[src/rtl/fifo_wr_arbiter_if.sv]
// Requester / FIFO-write-side bundle around fifo_wr_arbiter.
// The slave modport is the arbiter; master is the requesters plus the FIFO status.
interface fifo_wr_arbiter_if #(
    parameter int NUM_REQ    = 2,
    parameter int DATA_WIDTH = 8
);
    logic [NUM_REQ-1:0]            req_valid;
    logic [NUM_REQ*DATA_WIDTH-1:0] req_data;
    logic [NUM_REQ-1:0]            req_last;
    logic [NUM_REQ-1:0]            req_ready;
    logic                          fifo_full;
    logic                          fifo_wr_en;
    logic [DATA_WIDTH-1:0]         fifo_wr_data;
    logic                          grant_valid;
    logic [1:0]                    grant_idx;
    logic                          burst_err;
    logic                          clr_err;

    modport master (
        output req_valid, req_data, req_last, fifo_full, clr_err,
        input  req_ready, fifo_wr_en, fifo_wr_data, grant_valid, grant_idx, burst_err
    );

    modport slave (
        input  req_valid, req_data, req_last, fifo_full, clr_err,
        output req_ready, fifo_wr_en, fifo_wr_data, grant_valid, grant_idx, burst_err
    );
endinterface

[src/rtl/fifo_wr_arbiter.sv]
// Round-robin, packet-locked arbiter sharing one FIFO write port among up to 4 byte streams.
// state   | meaning
// ST_IDLE | no holder; pick next valid requester after rr_ptr, no data moves
// ST_LOCK | grant_idx owns the port until Last or the burst cap
module fifo_wr_arbiter #(
    parameter int NUM_REQ    = 2,
    parameter int DATA_WIDTH = 8,
    parameter int MAX_BURST  = 16
) (
    input  logic             clk,
    input  logic             rst_b,
    fifo_wr_arbiter_if.slave bus
);
    localparam int               CNT_W     = $clog2(MAX_BURST + 1);
    localparam logic [CNT_W-1:0] BURST_CAP = CNT_W'(MAX_BURST);
    localparam logic [1:0]       RR_INIT   = 2'(NUM_REQ - 1);

    typedef enum logic {
        ST_IDLE = 1'b0,
        ST_LOCK = 1'b1
    } state_t;

    state_t           state;
    logic [1:0]       grant_idx;
    logic [1:0]       rr_ptr;
    logic             grant_valid;
    logic             burst_err;
    logic [CNT_W-1:0] beat_cnt;

    logic [3:0]            valid_pad;
    logic [3:0]            last_pad;
    logic [DATA_WIDTH-1:0] data_arr [4];
    logic                  pick_found;
    logic [1:0]            pick_idx;
    logic                  xfer;
    logic [CNT_W-1:0]      beat_next;
    logic                  hit_cap;

    // Pad to four lanes so a 2-bit index never selects outside the vector.
    assign valid_pad = 4'(bus.req_valid);
    assign last_pad  = 4'(bus.req_last);

    for (genvar r = 0; r < 4; r++) begin : g_slice
        if (r < NUM_REQ) begin : g_used
            assign data_arr[r] = bus.req_data[r*DATA_WIDTH +: DATA_WIDTH];
        end else begin : g_unused
            assign data_arr[r] = '0;
        end
    end

    // Scan from the far end so the nearest valid index after rr_ptr wins.
    always_comb begin
        pick_found = 1'b0;
        pick_idx   = '0;
        for (int off = NUM_REQ; off >= 1; off--) begin
            if (valid_pad[2'((int'(rr_ptr) + off) % NUM_REQ)]) begin
                pick_found = 1'b1;
                pick_idx   = 2'((int'(rr_ptr) + off) % NUM_REQ);
            end
        end
    end

    assign xfer      = (state == ST_LOCK) && valid_pad[grant_idx] && !bus.fifo_full;
    assign beat_next = beat_cnt + CNT_W'(1);
    assign hit_cap   = (beat_next == BURST_CAP);

    always_comb begin
        bus.req_ready = '0;
        for (int r = 0; r < NUM_REQ; r++) begin
            if (xfer && (grant_idx == 2'(r))) begin
                bus.req_ready[r] = 1'b1;
            end
        end
    end

    assign bus.fifo_wr_en   = xfer;
    assign bus.fifo_wr_data = (state == ST_LOCK) ? data_arr[grant_idx] : '0;
    assign bus.grant_valid  = grant_valid;
    assign bus.grant_idx    = grant_idx;
    assign bus.burst_err    = burst_err;

    always_ff @(posedge clk) begin
        if (!rst_b) begin
            state       <= ST_IDLE;
            grant_idx   <= '0;
            grant_valid <= 1'b0;
            burst_err   <= 1'b0;
            beat_cnt    <= '0;
            rr_ptr      <= RR_INIT;
        end else begin
            if (bus.clr_err) begin
                burst_err <= 1'b0;
            end
            case (state)
                ST_IDLE: begin
                    if (pick_found) begin
                        grant_idx   <= pick_idx;
                        grant_valid <= 1'b1;
                        beat_cnt    <= '0;
                        state       <= ST_LOCK;
                    end
                end
                ST_LOCK: begin
                    if (xfer) begin
                        beat_cnt <= beat_next;
                        // Last takes precedence, so a Last on the capping beat is a clean end.
                        if (last_pad[grant_idx]) begin
                            state       <= ST_IDLE;
                            rr_ptr      <= grant_idx;
                            grant_valid <= 1'b0;
                        end else if (hit_cap) begin
                            state       <= ST_IDLE;
                            rr_ptr      <= grant_idx;
                            grant_valid <= 1'b0;
                            burst_err   <= 1'b1;
                        end
                    end
                end
                default: state <= ST_IDLE;
            endcase
        end
    end
endmodule

[src/flat_wrapper.sv]
// flat-port wrapper written by rule: the top's interface ports become plain ports
module fifo_wr_arbiter_flat 
#(
    parameter int NUM_REQ    = 2,
    parameter int DATA_WIDTH = 8,
    parameter int MAX_BURST  = 16
)
  (clk, rst_b, bus_req_valid, bus_req_data, bus_req_last, bus_fifo_full, bus_clr_err, bus_req_ready, bus_fifo_wr_en, bus_fifo_wr_data, bus_grant_valid, bus_grant_idx, bus_burst_err);
  fifo_wr_arbiter_if #(.NUM_REQ(NUM_REQ), .DATA_WIDTH(DATA_WIDTH)) bus_i ();
  input  logic clk;
  input  logic rst_b;
  input wire logic [$bits(bus_i.req_valid)-1:0] bus_req_valid;
  input wire logic [$bits(bus_i.req_data)-1:0] bus_req_data;
  input wire logic [$bits(bus_i.req_last)-1:0] bus_req_last;
  input wire logic [$bits(bus_i.fifo_full)-1:0] bus_fifo_full;
  input wire logic [$bits(bus_i.clr_err)-1:0] bus_clr_err;
  output wire logic [$bits(bus_i.req_ready)-1:0] bus_req_ready;
  output wire logic [$bits(bus_i.fifo_wr_en)-1:0] bus_fifo_wr_en;
  output wire logic [$bits(bus_i.fifo_wr_data)-1:0] bus_fifo_wr_data;
  output wire logic [$bits(bus_i.grant_valid)-1:0] bus_grant_valid;
  output wire logic [$bits(bus_i.grant_idx)-1:0] bus_grant_idx;
  output wire logic [$bits(bus_i.burst_err)-1:0] bus_burst_err;
  assign bus_i.req_valid = bus_req_valid;
  assign bus_i.req_data = bus_req_data;
  assign bus_i.req_last = bus_req_last;
  assign bus_i.fifo_full = bus_fifo_full;
  assign bus_i.clr_err = bus_clr_err;
  assign bus_req_ready = bus_i.req_ready;
  assign bus_fifo_wr_en = bus_i.fifo_wr_en;
  assign bus_fifo_wr_data = bus_i.fifo_wr_data;
  assign bus_grant_valid = bus_i.grant_valid;
  assign bus_grant_idx = bus_i.grant_idx;
  assign bus_burst_err = bus_i.burst_err;
  fifo_wr_arbiter #(.NUM_REQ(NUM_REQ), .DATA_WIDTH(DATA_WIDTH), .MAX_BURST(MAX_BURST)) u_core (.clk(clk), .rst_b(rst_b), .bus(bus_i));
endmodule
[config.mk]
export PLATFORM = asap7
export DESIGN_NAME = fifo_wr_arbiter_flat
export DESIGN_NICKNAME = d
export VERILOG_FILES = /design/src/rtl/fifo_wr_arbiter_if.sv /design/src/rtl/fifo_wr_arbiter.sv /design/src/flat_wrapper.sv
export SDC_FILE = /design/constraint.sdc
export NUM_CORES = 1
export LEC_CHECK = 0
export ABC_AREA = 1
export BUFFER_PORTS_ARGS = -buffer_cell BUFx2_ASAP7_75t_R
export CORE_UTILIZATION = 33
export CORNER = TC
export CTS_BUF_LIST = BUFx16f_ASAP7_75t_R
export DETAILED_ROUTE_END_ITERATION = 16
export SLEW_MARGIN = 40
export SYNTH_ARGS = -nofsm -noshare
export SYNTH_HDL_FRONTEND = slang
export SYNTH_SLANG_ARGS = --single-unit
[constraint.sdc]
# times in ps, capacitances in fF
create_clock -name clk -period 390 [get_ports clk]
set_input_delay 78 -clock clk [delete_from_list [all_inputs] [get_ports clk]]
set_output_delay 78 -clock clk [all_outputs]
set_load 2 [all_outputs]
==> impl_metrics.py <==
metrics = {
    "status": {
        "outcome": "finished, final reports clean",
    },
    "synth": {
        "synth_top_area_share": 0.252,
        "synthTopCellsByArea": "DFFHQNx1 25%, OA21x2 15%, AOI21x1 11%",
        "yosys.area.top_type": "DFFHQNx1",
        "synth.avg_cell_area_um2": 0.111,
        "postSynthCellCount": 104,
        "yosysSeqAreaShare": 0.252,
        "synthDistinctLibCells": 19,
        "synth-seq-cells": 10,
        "syn-cell-area_um2": 11.6,
        "yosysWarnings": 1,
        "syn_nets": 128,
    },
    "layout": {
        "area.sequential_um2": 2.92,
        "final_common_cell": "BUFx2",
        "fill_cells": 201,
        "final_nets": 168,
        "drive_above_1_share": 0.500,
        "diodes": 0,
        "final_cell_mix": "37 x BUFx2, 17 x OA21x2, 14 x INVx1",
        "multi_input_area_um2": 7.51,
        "syn2layout_area_growth_pct": 41.1,
        "final_cells": 184,
    },
    "timing": {
        "skew_ps": 0.937,
        "period_needed_ps": 302,
        "fmax_ghz": 3.31,
        "maxSlewHeadroom": 0.814,
        "finalSetupViolCount": 0,
        "hold_viol": 0,
        "fin_crit_sh": 0.775,
        "fin_setup_tns_ps": 0,
        "worst_pin_slew_ps": 59.7,
        "grt_setup_unrepaired": "no",
        "finalMaxSlewViolations": 0,
    },
    "clock_tree": {
        "postCtsSetupRepairBufs": 0,
        "cts_inserted_buffers": 3,
        "hold_buffers": 0,
        "cts_tree": "built",
        "cts.sinks": 10,
        "clkTransAtPathRegs_ps": 8,
        "h-tree-depth": 1,
        "clk_latency_ps": 35,
        "ctsResizeCount": 0,
        "cts.root.buffer_cell": "BUFx16f",
        "cts_buffer_depth": 2,
    },
    "routing": {
        "wl_per_cell_um": 1.37,
        "vias": 946,
        "drc": 0,
        "final_antenna_net_count": 0,
        "viasPerCell": 5.14,
        "drtIter0Drc": 8,
        "wl_m2_um": 98,
        "wl_m3_um": 108,
        "routed_wl_um": 252,
        "first_pass_iters": 2,
        "wl_m4_um": 38,
    },
    "place": {
        "portBuffers": 37,
        "gp_congestion": 0.507,
        "dpl.cell_count": 181,
        "post-dp-hpwl_um": 215,
    },
    "critical_path": {
        "worst-setup-path-type": "flop to output pin",
        "r2r_end": "u_core.beat_cnt[0]",
        "arrival_ps": 224,
        "start_kind": "flop",
        "cp.required_ps": 312,
        "r2r_cells": 5,
        "rr_startpoint": "u_core.state",
        "cp-end-kind": "output pin",
        "r2r_slack_ps": 165,
        "path_max_fanout": 12,
    },
    "die": {
        "die_h_um": 7.92,
        "core_region_area_um2": 33.4,
        "die_x_um": 7.92,
        "start_util": 0.346,
        "pin_count": 39,
        "dieArea_um2": 62.7,
        "rows": 21,
    },
    "global_route": {
        "grt_pass1_vias": 941,
        "grt_max_degree": 14,
        "grt_first_pass_wirelength_um": 402,
        "track_usage": 0.0528,
        "grt_overflow_total": 0,
    },
    "hold_path": {
        "hp-class": "flop to flop",
        "holdPathStages": 3,
        "holdPathEnd": "u_core.rr_ptr[0]",
        "hold_path_startpoint": "u_core.rr_ptr[0]",
    },
    "power": {
        "peakVddDrop_mv": 3.69,
        "power_mw": 0.127,
        "power_density_nw_per_um2": 7810,
        "p_leak_nw": 14.5,
    },
    "run": {
        "cap_violations": 0,
    },
}
## final cells by class
cell class	count	share of cell area
multi-input cells	72	0.460
tie cells	1	0.00268
repair buffers	38	0.171
well taps	42	0.0751
inverters	18	0.0536
clock buffers	3	0.0590
flip-flops and latches	10	0.179
## cells in the mapped netlist (all sizes together)
master  count
AND2        4
NOR3        1
INV        18
AOI21      11
BUF         3
NAND3       2
DFFHQN     10
OR2         1
AO21        5
OA21       17
NAND2      11
OAI21       6
TIELO       1
NOR2       14
## layer usage
layer / vias to the layer above / part of all wire / track usage
M7: - / 0 / 0
M6: 0 / 0 / 0
M5: 0 / 0.028 / 0.0193
M4: 10 / 0.15 / 0.0303
M3: 48 / 0.43 / 0.102
M2: 481 / 0.39 / 0.108
M1: 407 / - / -
## critical path, cell delays in order (launching register included)
cell	delay (ps)
DFFHQNx1	58
BUFx3	35
NOR2x1	25
NOR2x2	34
BUFx2	33
## flip-flops by register name (all words and copies together), names as in the netlist
| name | count |
|---|---|
| u_core.beat_cnt | 5 |
| u_core.rr_ptr | 1 |
| u_core.state | 1 |
| u_core.bus.grant_valid | 1 |
| u_core.bus.burst_err | 1 |
| u_core.bus.grant_idx | 1 |
## metrics by stage
stage               utilization  cell area [um2]  hold slack, ps  setup WS [ps]
CTS                       0.489             16.3            63.4           88.1
global placement          0.460             15.4            62.4            114
floorplan                     -             11.6            60.5            156
detailed placement        0.460             15.4            62.7            112
finish                    0.489             16.3            62.6           87.9
global route              0.489             16.3            65.3           77.4
## worst max path at each step
stage	start	to	slack, ps
finish	u_core.bus.grant_idx[0]	bus_fifo_wr_en	88
global route	u_core.bus.grant_idx[0]	bus_fifo_wr_en	77
CTS	u_core.bus.grant_idx[0]	bus_fifo_wr_en	88
detailed placement	bus_fifo_full	bus_fifo_wr_en	112
global placement	bus_fifo_full	bus_fifo_wr_en	114
floorplan	u_core.bus.grant_idx[0]	bus_fifo_wr_data[0]	156
## power breakdown
group          switching, mW  total [mW]  internal (mW)
registers            0.00112      0.0334         0.0322
logic                 0.0142      0.0266         0.0124
clock network         0.0145      0.0675         0.0530
## cells by family (layout without fill, tap and decap cells)
group	count (synthesis)	after routing	share of synthesized area
AND/OR/NAND/NOR	33	33	0.289
AO/OA/AOI/OAI	39	39	0.361
other	1	1	0.00378
buffers and inverters	21	59	0.0946
flip-flops	10	10	0.252
Note: power is estimated with default switching activity, not from simulation.
